File: config.mk
export PLATFORM = asap7
export DESIGN_NAME = fetch_stage_flat
export DESIGN_NICKNAME = d
export VERILOG_FILES = /design/src/rtl/fetch_stage_pkg.sv /design/src/rtl/fetch_stage_if.sv /design/src/rtl/fetch_stage_queue.sv /design/src/rtl/fetch_stage.sv /design/src/flat_wrapper.sv
export SDC_FILE = /design/constraint.sdc
export NUM_CORES = 1
export LEC_CHECK = 0
export BUFFER_PORTS_ARGS = -buffer_cell BUFx4_ASAP7_75t_R
export CORE_MARGIN = 2
export CORE_UTILIZATION = 55
export CORNER = BC
export DETAILED_ROUTE_END_ITERATION = 8
export PLACE_DENSITY = 0.86
export SYNTH_ARGS = -nofsm -noshare
export SYNTH_HDL_FRONTEND = slang
export SYNTH_HIERARCHICAL = 1
export SYNTH_MINIMUM_KEEP_SIZE = 0
export SYNTH_SLANG_ARGS = --single-unit
File: constraint.sdc
# times in ps, capacitances in fF
create_clock -name clock -period 390 [get_ports clock]
set_input_delay 78 -clock clock [delete_from_list [all_inputs] [get_ports clock]]
set_output_delay 78 -clock clock [all_outputs]
set_load 1 [all_outputs]
File: src/rtl/fetch_stage_pkg.sv
// Shared types and constants for the instruction fetch stage.
//   FETCH_PACKET : {inst, PC, NPC, valid} handed to the decoder
//   FETCH_STATE  : FS_RUN (fetching) / FS_HALTED (no requests after WFI)
//   NOP          : instruction presented while the packet is not valid
package fetch_stage_pkg;

  localparam logic [31:0] NOP = 32'h0000_0013;  // addi x0, x0, 0

  typedef struct packed {
    logic [31:0] inst;
    logic [31:0] PC;
    logic [31:0] NPC;
    logic        valid;
  } FETCH_PACKET;

  typedef enum logic {
    FS_RUN    = 1'b0,
    FS_HALTED = 1'b1
  } FETCH_STATE;

  localparam FETCH_PACKET EMPTY_PACKET = '{inst: NOP, PC: 32'd0, NPC: 32'd0, valid: 1'b0};

endpackage

File: src/rtl/fetch_stage_if.sv
// Bus bundle between the fetch stage and its neighbours (I-cache, decoder,
// branch resolution, dispatch).
//   master : the fetch stage (drives cache request, fetch packet, occupancy)
//   slave  : the environment (cache response, decoder ready, redirect, halt)
// FQ_DEPTH must match the fetch stage's FQ_DEPTH; it sizes fq_count.
interface fetch_stage_if #(
  parameter int FQ_DEPTH = 4
);
  import fetch_stage_pkg::*;

  logic                      proc2Icache_req;
  logic [31:0]               proc2Icache_addr;
  logic                      Icache2proc_valid;
  logic [63:0]               Icache2proc_data;
  logic                      dec_ready;
  logic                      redirect_en;
  logic [31:0]               redirect_pc;
  logic                      halt_in;
  FETCH_PACKET               if_packet_out;
  logic [$clog2(FQ_DEPTH):0] fq_count;

  modport master (
    output proc2Icache_req, proc2Icache_addr, if_packet_out, fq_count,
    input  Icache2proc_valid, Icache2proc_data, dec_ready,
           redirect_en, redirect_pc, halt_in
  );

  modport slave (
    input  proc2Icache_req, proc2Icache_addr, if_packet_out, fq_count,
    output Icache2proc_valid, Icache2proc_data, dec_ready,
           redirect_en, redirect_pc, halt_in
  );

endinterface

File: src/rtl/fetch_stage_queue.sv
// fetch_queue: small FIFO of fetched packets between the I-cache and decoder.
// Ports:
//   clock, reset : clock and synchronous active-high reset
//   push, wdata  : write wdata at the tail
//   pop          : drop the head entry (ignored while empty)
//   flush        : discard all entries (wins over push/pop)
//   head, count  : entry at the head pointer and current occupancy
// DEPTH must be a power of two so the pointers wrap naturally.
module fetch_queue
  import fetch_stage_pkg::*;
#(
  parameter int DEPTH = 4
) (
  input  logic                   clock,
  input  logic                   reset,
  input  logic                   push,
  input  logic                   pop,
  input  logic                   flush,
  input  FETCH_PACKET            wdata,
  output FETCH_PACKET            head,
  output logic [$clog2(DEPTH):0] count
);

  localparam int PTR_W = $clog2(DEPTH);
  localparam int CNT_W = PTR_W + 1;

  FETCH_PACKET      mem [DEPTH];
  logic [PTR_W-1:0] head_ptr, tail_ptr;
  logic [CNT_W-1:0] cnt;
  logic             do_push, do_pop;

  assign do_push = push;
  assign do_pop  = pop && (cnt != '0);

  // Pointer/occupancy control; storage itself is never reset.
  always_ff @(posedge clock) begin
    if (reset || flush) begin
      head_ptr <= '0;
      tail_ptr <= '0;
      cnt      <= '0;
    end else begin
      if (do_push) tail_ptr <= tail_ptr + PTR_W'(1);
      if (do_pop)  head_ptr <= head_ptr + PTR_W'(1);
      case ({do_push, do_pop})
        2'b10:   cnt <= cnt + CNT_W'(1);
        2'b01:   cnt <= cnt - CNT_W'(1);
        default: cnt <= cnt;
      endcase
    end
  end

  always_ff @(posedge clock) begin
    if (do_push) mem[tail_ptr] <= wdata;
  end

  assign head  = mem[head_ptr];
  assign count = cnt;

endmodule

File: src/rtl/fetch_stage.sv
// fetch_stage: holds the fetch PC, issues one-word I-cache requests, buffers
// returned instructions in fetch_queue and presents the head to the decoder.
// Ports:
//   clock, reset : clock and synchronous active-high reset
//   bus          : fetch_stage_if.master (cache req/addr/response, decoder
//                  handshake, redirect, halt, if_packet_out, fq_count)
// Parameters: RESET_PC (PC after reset), FQ_DEPTH (queue entries, 2^n >= 2).
// Build option: define FETCH_BYPASS_EN to forward a cache response straight
// to the decoder when the queue is empty and the decoder is ready.
module fetch_stage
  import fetch_stage_pkg::*;
#(
  parameter logic [31:0] RESET_PC = 32'h0000_0000,
  parameter int          FQ_DEPTH = 4
) (
  input  logic          clock,
  input  logic          reset,
  fetch_stage_if.master bus
);

  localparam int CNT_W = $clog2(FQ_DEPTH) + 1;

  FETCH_STATE       state_p0, state_d;
  logic [31:0]      pc_p0, pc_d;
  logic [CNT_W-1:0] count;
  FETCH_PACKET      head, fetched;
  logic             req, hit, bypass, push, pop, flush, q_empty;

  function automatic logic [31:0] select_word(input logic [63:0] line,
                                              input logic [31:0] pc);
    return pc[2] ? line[63:32] : line[31:0];
  endfunction

  assign q_empty = (count == '0);

  // Uses the registered (pre-pop) count, so a full queue can never overflow.
  assign req = !reset && (state_p0 == FS_RUN) &&
               (count < CNT_W'(FQ_DEPTH)) && !bus.redirect_en;
  assign hit = req && bus.Icache2proc_valid;

  assign fetched = '{inst:  select_word(bus.Icache2proc_data, pc_p0),
                     PC:    pc_p0,
                     NPC:   pc_p0 + 32'd4,
                     valid: 1'b1};

`ifdef FETCH_BYPASS_EN
  // req already implies RUN and no redirect.
  assign bypass = q_empty && hit && bus.dec_ready;
`else
  assign bypass = 1'b0;
`endif

  assign push  = hit && !bypass;
  assign pop   = !q_empty && bus.dec_ready;
  // Halt in HALTED also flushes, but the queue is already empty there.
  assign flush = bus.redirect_en || bus.halt_in;

  // Next PC / state; redirect dominates halt.
  always_comb begin
    state_d = state_p0;
    pc_d    = pc_p0;
    if (bus.redirect_en) begin
      state_d = FS_RUN;
      pc_d    = bus.redirect_pc & ~32'd3;
    end else begin
      if (hit)         pc_d    = pc_p0 + 32'd4;
      if (bus.halt_in) state_d = FS_HALTED;
    end
  end

  // ---- stage p0: fetch PC and FSM state ----
  always_ff @(posedge clock) begin
    if (reset) begin
      state_p0 <= FS_RUN;
      pc_p0    <= RESET_PC;
    end else begin
      state_p0 <= state_d;
      pc_p0    <= pc_d;
    end
  end

  // ---- stage p1: registered fetch queue ----
  fetch_queue #(
    .DEPTH (FQ_DEPTH)
  ) u_fq (
    .clock (clock),
    .reset (reset),
    .push  (push),
    .pop   (pop),
    .flush (flush),
    .wdata (fetched),
    .head  (head),
    .count (count)
  );

  // Stale storage is masked with a NOP packet whenever the queue is empty.
  always_comb begin
    bus.if_packet_out = EMPTY_PACKET;
    if (!q_empty)    bus.if_packet_out = head;
    else if (bypass) bus.if_packet_out = fetched;
  end

  assign bus.proc2Icache_req  = req;
  assign bus.proc2Icache_addr = {pc_p0[31:3], 3'b000};
  assign bus.fq_count         = count;

endmodule

File: src/flat_wrapper.sv
// flat-port wrapper written by rule: the top's interface ports become plain ports
module fetch_stage_flat import fetch_stage_pkg::*;
#(
  parameter logic [31:0] RESET_PC = 32'h0000_0000,
  parameter int          FQ_DEPTH = 4
)
  (clock, reset, bus_proc2Icache_req, bus_proc2Icache_addr, bus_if_packet_out, bus_fq_count, bus_Icache2proc_valid, bus_Icache2proc_data, bus_dec_ready, bus_redirect_en, bus_redirect_pc, bus_halt_in);
  fetch_stage_if #(.FQ_DEPTH(FQ_DEPTH)) bus_i ();
  input  logic clock;
  input  logic reset;
  output wire logic [$bits(bus_i.proc2Icache_req)-1:0] bus_proc2Icache_req;
  output wire logic [$bits(bus_i.proc2Icache_addr)-1:0] bus_proc2Icache_addr;
  output wire logic [$bits(bus_i.if_packet_out)-1:0] bus_if_packet_out;
  output wire logic [$bits(bus_i.fq_count)-1:0] bus_fq_count;
  input wire logic [$bits(bus_i.Icache2proc_valid)-1:0] bus_Icache2proc_valid;
  input wire logic [$bits(bus_i.Icache2proc_data)-1:0] bus_Icache2proc_data;
  input wire logic [$bits(bus_i.dec_ready)-1:0] bus_dec_ready;
  input wire logic [$bits(bus_i.redirect_en)-1:0] bus_redirect_en;
  input wire logic [$bits(bus_i.redirect_pc)-1:0] bus_redirect_pc;
  input wire logic [$bits(bus_i.halt_in)-1:0] bus_halt_in;
  assign bus_proc2Icache_req = bus_i.proc2Icache_req;
  assign bus_proc2Icache_addr = bus_i.proc2Icache_addr;
  assign bus_if_packet_out = bus_i.if_packet_out;
  assign bus_fq_count = bus_i.fq_count;
  assign bus_i.Icache2proc_valid = bus_Icache2proc_valid;
  assign bus_i.Icache2proc_data = bus_Icache2proc_data;
  assign bus_i.dec_ready = bus_dec_ready;
  assign bus_i.redirect_en = bus_redirect_en;
  assign bus_i.redirect_pc = bus_redirect_pc;
  assign bus_i.halt_in = bus_halt_in;
  fetch_stage #(.RESET_PC(RESET_PC), .FQ_DEPTH(FQ_DEPTH)) u_core (.clock(clock), .reset(reset), .bus(bus_i));
endmodule
# == Word-level counts from Yosys, hierarchy flattened ==
# Memory sizes are Yosys's and may differ from the RTL's. A register that Yosys moved wholly into a read port is not among the register bits.
# Index checks and enable logic that the tools add are counted.
# totals
register_bits,40
ramBits,384
inputBits,102
romBits,0
out_inout_bits,133
latchBits,0
elab_cells,41
n_memories,1
# classes
eq_ne,2
mux,9
div,0
reduce_logical,16
multipliers,0
n_shift,0
bitwise_logic,1
addsub,5
magnitude_cmp,1
# mem_list
memory,depth,width,rd,rd_clocked_by_memory_dff,write_ports,line_no,rtl
u_core.u_fq.mem,4,96,1,1,1,fetch_stage_queue.sv:27,FETCH_PACKET mem [DEPTH];
# op_table
cell,n
$mux 97,1
$mux 32,3
$add 32x3->32 const B,1
$logic_and 1x1->1,6
$pmux 3 s2,1
$add 2x1->2 const B,2
$mux 2,2
$reduce_bool 2->1,2
$add 3x1->3 const B,1
$logic_not 1->1,3
$logic_not 3->1,1
$lt 3x3->1 const B,1
$reduce_bool 3->1,1
$sub 3x1->3 const B,1
$eq 2x1->1 const B,1
$eq 2x2->1 const B,1
$logic_or 1x1->1,2
$mux 1,2
$reduce_or 2->1,1
$not 1->1,1

# == Longest topological paths before layout ==
# Gate-level depths: netlist of the first run.
# depth
depth_word,7
depth_mapped,12
mapped_depth_nobuf,7

# == Hierarchy ==
# Netlist of the first run, hierarchy kept.
# modules_own_cells
mod,cells_each,area_each_um2,seq_area_each_um2,n_inst
fetch_queue,2046,263.534,115.765,1
fetch_stage,485,50.476,9.040,1

# == Worst setup path before layout of the first run ==
# Ideal clock, no wire load.
# synth_timing
kind,input-to-reg
startpoint,input port reset
endpoint,memory u_core/u_fq/mem[0][59] (netlist name)
path_stages,11
setup_slack_ps,82.7
path_buffers,7
setup_ps,15.1
required_time_ps,374.9
arrival_ps,292.2
path_cell_list,BUFx2 -> OR5x1 -> BUFx3 -> INVx3 -> BUFx2 -> BUFx6f -> AND3x1 -> BUFx4f -> BUFx4f -> BUFx3 -> AO21x2
# synth_between
elab_chain_len,7
# synth_lines
element,line_no,rtl
"start, declared",flat_wrapper.sv:10,input logic reset;
$logic_not 1->1,fetch_stage.sv:37,assign req = !reset && (state_p0 == FS_RUN) &&
$logic_and 1x1->1 (2 in a row),fetch_stage.sv:37,
$logic_and 1x1->1,fetch_stage.sv:38,(count < CNT_W'(FQ_DEPTH)) && !bus.redirect_en;
$logic_and 1x1->1,fetch_stage.sv:39,assign hit = req && bus.Icache2proc_valid;
via u_core.hit,fetch_stage.sv:27,"logic req, hit, bypass, push, pop, flush, q_empty;"
$mux 1,fetch_stage_queue.sv:53,if (do_push) mem[tail_ptr] <= wdata;
$mux 1 (implied by the code),fetch_stage_queue.sv:53,
"end, declared",fetch_stage_queue.sv:27,
# The timed path passes the listed nets, and every way through them passes these cells.

==> results.toml, run 1 <==
[outcome]
status = "finished with violations"
failed_checks = "setup timing"

[detailed_routing]
drc_errors = 0
drt_iter0_drc = 634
postRouteAntennaNets = 0
routed_via_density = 7.480
routed_wl_mm = 6.791
num_vias = 21100
firstDrtPassIters = 4
dr_wl_m3_mm = 3.294
wl_m2_mm = 2.564
routedWlPerCell_um = 2.407
wl_m4_um = 793

[synth]
synthXorXnorAreaFrac = 0.01124
synth-compound-area-share = 0.2528
yosys.area_share.simple = 0.2289
synth_area_um2 = 314.0
synth.distinct_cells = 35
synthCells = 2531
yosysWarnings = 34
avgSynthCellArea_um2 = 0.1241
yosys.area_share.adder = 0
synth_comb_area_leader = "compound AO/OA/AOI/OAI gates"
ys_seq_area_frac = 0.3975
synth-seq-cells = 428

[cells_and_area]
fillers = 2644
diodes = 0
nNetsFinal = 2733
final_util = 0.6023
area_delta_synth_final_pct = 7.304
drive_gt1_frac = 0.3396

[placement]
globalplace.congestion = 0.5706
io_buffers = 229
dp_hpwl_mm = 4.578

[sta]
finClkSkew_ps = 9.620
fin_crit_ps = 390.5
min_period_over_period = 1.001
rsz0062_at_grt = "no"
fmax_mhz = 2561
worstMarginPinSlew_ps = 190.8
finalHoldViolCount = 0
setup-violations-final = 1
fin_ws_ps = -0.5196
fin_hold_ws_ps = 27.73
maxSlewViolCount = 0
relSlewSlack = 0.4039

[floorplanning]
core-area_um2 = 559.4
initial_core_util = 0.5613
fp.dieH_um = 27.89
fp.dieW_um = 27.89
io_pins = 235
dieArea_um2 = 778.1
core.rowCount = 87

[clock_network]
postCtsSetupRepairBufs = 0
cts_buffers = 23
clk_latency_ps = 72
cts_tree = "built"
clk_pin_slew_worst_paths_ps = 14
clk_path_buf_depth = 3
cts_hold_buffers = 0
htree_levels = 1
cts_resized = 0
clock_sinks = 428
cts_root_buffer = "BUFx8"

[setup_path]
cp_data_arrival_time_ps = 313
cp_slowest_cell = "DFFHQNx3"
critPathMaxStageDelay_ps = 56
critPathMaxFanout = 108
crit_chain = "BUFx6f, OA211x2, AO21x1, AND2x2, BUFx4"
start_kind = "register"
required_ps = 312
worstSetupPathType = "reg2out"
cp-end-kind = "output pin"

[power]
p_per_area_mw_per_mm2 = 11050
p_leak_uw = 0.2334
peakVddDrop_mv = 5.880

[flow_run]
maxCapViolCount = 0

[grt]
grt_max_degree = 153
grt_pass1_vias = 19200
grt_overflow = 0
track_usage = 0.09901
grt_pass1_wl_mm = 10.13

[min_path]
min_path_type = "in2reg"
==> cell usage in the layout, fill, tap and decap left out, drive strengths merged, types with 20 or more instances in the layout <==
master	count
NOR2	499
AO32	21
OR3	22
NAND2	106
OA21	25
AO21	618
BUF	310
OA211	100
AO22	20
AND2	145
INV	248
DFFHQN	428
==> registers in the layout, indices dropped and copies added, names as in the netlist, named ones only <==
signal                flops
u_core/pc_p0             30
u_core/state_p0           1
u_core/u_fq/count         3
u_core/u_fq/head_ptr      2
u_core/u_fq/mem         388
u_core/u_fq/tail_ptr      2
==> kinds of logic (layout without fill, tap and decap cells) <==
logic type / count (synthesis) / after routing
xor gates and xnor gates: 22 / 22
and+or+nand+nor: 814 / 814
DFF: 428 / 428
other: 2 / 23
buffers and inverters: 465 / 560
AOI/OAI and AO/OA: 800 / 800
==> through the flow <==
step           area, µm²  std cells  total power [µW]  setup TNS [ps]  worst slack, ps
2_1_floorplan      314.9       2552              2435               0            82.72
4_1_cts            335.4       2816              3728               0           0.5163
3_3_place_gp       325.3       2775              2517               0            72.07
3_5_place_dp       325.3       2775              2527               0            70.43
5_1_grt            336.9       2821              3801               0          0.02848
6_report           336.9       2821              3724         -0.5196          -0.5196
==> cell type report <==
type / count / area [µm²] / share of cell area
inverter: 244 / 10.73 / 0.03185
multi-input combinational: 1636 / 155.3 / 0.4608
clock buffer: 35 / 8.908 / 0.02644
tie: 23 / 1.006 / 0.002986
sequential: 428 / 124.8 / 0.3705
timing repair buffer: 275 / 29.99 / 0.08901
clock inverter: 6 / 1.123 / 0.003332
tap: 174 / 5.074 / 0.01506
==> worst paths after layout <==
check	from	to	slack [ps]	cells after the start
worst min register to register	u_core/u_fq/head_ptr[0]	u_core/u_fq/head_ptr[0]	49	2
worst min-delay path	reset	u_core/pc_p0[3]	28	2
worst max-delay path	register	bus_if_packet_out[22]	-0.5	5
worst max register to register	u_core/pc_p0[3]	u_core/u_fq/mem[0][24]	95	6
==> cell usage after synthesis <==
| cell type | number | area, µm² |
|---|---|---|
| OR2x2 | 8 | 0.6998 |
| DFFHQNx1 | 428 | 124.8 |
| AO22x1 | 20 | 2.624 |
| NOR2x1 | 499 | 43.65 |
| XNOR2x2 | 19 | 3.047 |
| AND2x2 | 145 | 12.68 |
| TIELOx1 | 1 | 0.04374 |
| AO32x1 | 20 | 2.333 |
| AND4x1 | 2 | 0.2041 |
| AND3x1 | 12 | 1.050 |
| AOI21x1 | 3 | 0.3499 |
| TIEHIx1 | 1 | 0.04374 |
| OR3x1 | 20 | 1.750 |
| BUFx2 | 115 | 8.384 |
| BUFx6f | 6 | 0.8748 |
| OR5x1 | 4 | 0.4666 |
| AO21x2 | 270 | 27.56 |
| BUFx3 | 63 | 5.511 |
| AO21x1 | 348 | 30.44 |
| XOR2x2 | 3 | 0.4811 |
| AO32x2 | 1 | 0.1312 |
| OA21x2 | 25 | 2.552 |
| OA211x2 | 100 | 11.66 |
| OA31x2 | 1 | 0.2187 |
| INVx3 | 2 | 0.1458 |
| OAI21x1 | 8 | 0.9331 |
| INVx1 | 242 | 10.59 |
| BUFx4f | 6 | 0.6998 |
| OR3x2 | 2 | 0.2041 |
| AO221x1 | 4 | 0.5832 |
| AND5x1 | 1 | 0.1166 |
| OR4x1 | 11 | 1.123 |
| NOR3x1 | 4 | 0.6415 |
| NAND2x1 | 106 | 9.273 |
| BUFx12f | 31 | 8.136 |
==> critical path: cells and delay by family (launching register included) <==
kind            cells  cell delay [ps]
buf+inv             2               55
flops               1               56
compound gates      2               71
simple gates        1               17
==> layer usage <==
metal  up-vias  share of wire  GRT usage
M1        8367              -          -
M2       11270           0.38     0.2286
M3        1306           0.49     0.2069
M4         159           0.12    0.03138
M5           2          0.020    0.01206
M6           0              0          0
M7           -              0          0
==> report_power, final <==
group,switching [µW],internal (µW),leakage (µW)
sequential,89.6,1830,0.0585
combinational,229,329,0.166
clock,597,652,0.00935
total,915,2810,0.233
Power figures use the tool's default switching activity.
==> inputs of run 2 (changes only) <==
==> constraint.sdc (replaced) <==
# times in ps, capacitances in fF
create_clock -name clock -period 395 [get_ports clock]
set_input_delay 79 -clock clock [delete_from_list [all_inputs] [get_ports clock]]
set_output_delay 79 -clock clock [all_outputs]
set_load 1 [all_outputs]
==> run 2 against run 1 <==
Net effect:
- the run still ends with setup timing unresolved
- power shrank 3.8%
- final cell count unchanged
- utilization fell by 0.39 points
- critical path depth unchanged
- die area is the same
- critical endpoint is now bus_if_packet_out[69]
- largest power group unchanged
==> results.toml, run 2 (synthesis gave the netlist of run 1 again) <==
[power]
p_total_uw = 3584
p_per_area_mw_per_mm2 = 10700
p_leak_uw = 0.2290
peakVddDrop_mv = 4.376

[sta]
min_period_over_period = 1.013
finalSetupTns_ps = -38.30
fin_hold_ws_ps = 27.48
fmax_mhz = 2499
maxSlewViolCount = 0
setup-violations-final = 14
finalHoldViolCount = 0
worstMarginPinSlew_ps = 290.9
finClkSkew_ps = 8.539
rsz0062_at_grt = "no"
fin_crit_ps = 400.1
fin_ws_ps = -5.144
relSlewSlack = 0.09082

[clock_network]
cts_buffers = 22
clk_pin_slew_worst_paths_ps = 15
clk_latency_ps = 72
cts_tree = "built"
clock_sinks = 428
cts_root_buffer = "BUFx8"
clk_path_buf_depth = 3
htree_levels = 1
cts_hold_buffers = 0

[floorplanning]
fp.dieH_um = 27.89
fp.dieW_um = 27.89
dieArea_um2 = 778.1
initial_core_util = 0.5613
io_pins = 235
core-area_um2 = 559.4
core.rowCount = 87

[setup_path]
critPathMaxFanout = 97
ff2ff_path_depth = 7
required_ps = 316
cp_data_arrival_time_ps = 321
start_kind = "register"
worstSetupPathType = "reg2out"
cp-end-kind = "output pin"
ff2ff_setup_slack_ps = 81

[detailed_routing]
routed_wl_mm = 6.694
routed_via_density = 7.374
drt_iter0_drc = 627
firstDrtPassIters = 7
postRouteAntennaNets = 0
drc_errors = 0
num_vias = 20800
routedWlPerCell_um = 2.373

[cells_and_area]
regMostFlops = "u_core/u_fq/mem"
largest_reg_flops = 388
post-route-cell-area_um2 = 334.8
nNetsFinal = 2733
final-seq-area_um2 = 124.8
drive_gt1_frac = 0.3396
area_delta_synth_final_pct = 6.612
diodes = 0
final_util = 0.5985
fillers = 2703
multiInputGateArea_um2 = 155.3
layout_common_cells = "499 x NOR2x1, 426 x DFFHQNx1, 348 x AO21x1"
final_common_cell = "NOR2x1"

[grt]
track_usage = 0.1002
grt_max_degree = 98
grt_pass1_vias = 19350
grt_pass1_wl_mm = 10.22
grt_overflow = 0

[placement]
dp_hpwl_mm = 4.632
io_buffers = 229
dpl_cell_area_um2 = 325.8
globalplace.congestion = 0.5718

[flow_run]
maxCapViolCount = 0

[outcome]
status = "finished with violations"
failed_checks = "setup timing"

[min_path]
min_path_type = "in2reg"
whs_path_depth = 2
run 2: changes by cell type in the layout (fill, tap and decap cells not counted), sizes merged:
| cell | before | now |
|---|---|---|
| INV | 248 | 246 |
| CKINVDC | 2 | 1 |
| BUF | 310 | 313 |
run 2: path summary, 6_finish.rpt:
check                                             start               endpoint
worst max-delay path                           register  bus_if_packet_out[69]
worst min-delay path                              reset        u_core/pc_p0[3]
worst min register to register  u_core/u_fq/head_ptr[0]               register
worst max register to register     u_core/u_fq/count[2]       u_core/pc_p0[27]
run 2: through the flow:
stage          worst slack, ps  std cells
2_1_floorplan            86.72       2552
3_3_place_gp             46.69       2780
3_5_place_dp             46.68       2780
4_1_cts                  9.215       2820
5_1_grt                  2.809       2821
6_report                -5.144       2821
run 2: area by class of cell:
| class | count | share of cell area |
|---|---|---|
| clock inverter | 3 | 0.001394 |
| sequential | 428 | 0.3729 |
| clock buffer | 37 | 0.02504 |
| tie | 23 | 0.003005 |
| inverter | 244 | 0.03205 |
| multi-input combinational | 1636 | 0.4638 |
| tap | 174 | 0.01516 |
| timing repair buffer | 276 | 0.08663 |
run 2: repair_timing:
item | in CTS | in global routing
resized for setup | 0 | 0
setup buffers | 0 | 1
endpoints found under the setup margin | 0 | 7
run 2: worst max-delay path, cell delays in order (launching register included):
cell and delay, ps:
DFFHQNx2 48, BUFx6f 29, AO21x1 48, INVx1 9
NAND2x1 7, BUFx4 20
run 2: where the power goes:
part / switching, µW / leakage (µW) / internal [µW]
clock: 560 / 0.00823 / 579
sequential: 88.5 / 0.0585 / 1800
combinational: 226 / 0.162 / 326
total: 874 / 0.229 / 2710
run 2: routing by layer:
metal,global-route usage,vias to the layer above,routed length (µm)
M6,0,0,0
M2,0.2314,11020,2561
M1,-,8367,-
M4,0.03029,144,728
M5,0.01181,2,147
M7,0,-,0
M3,0.2108,1270,3256
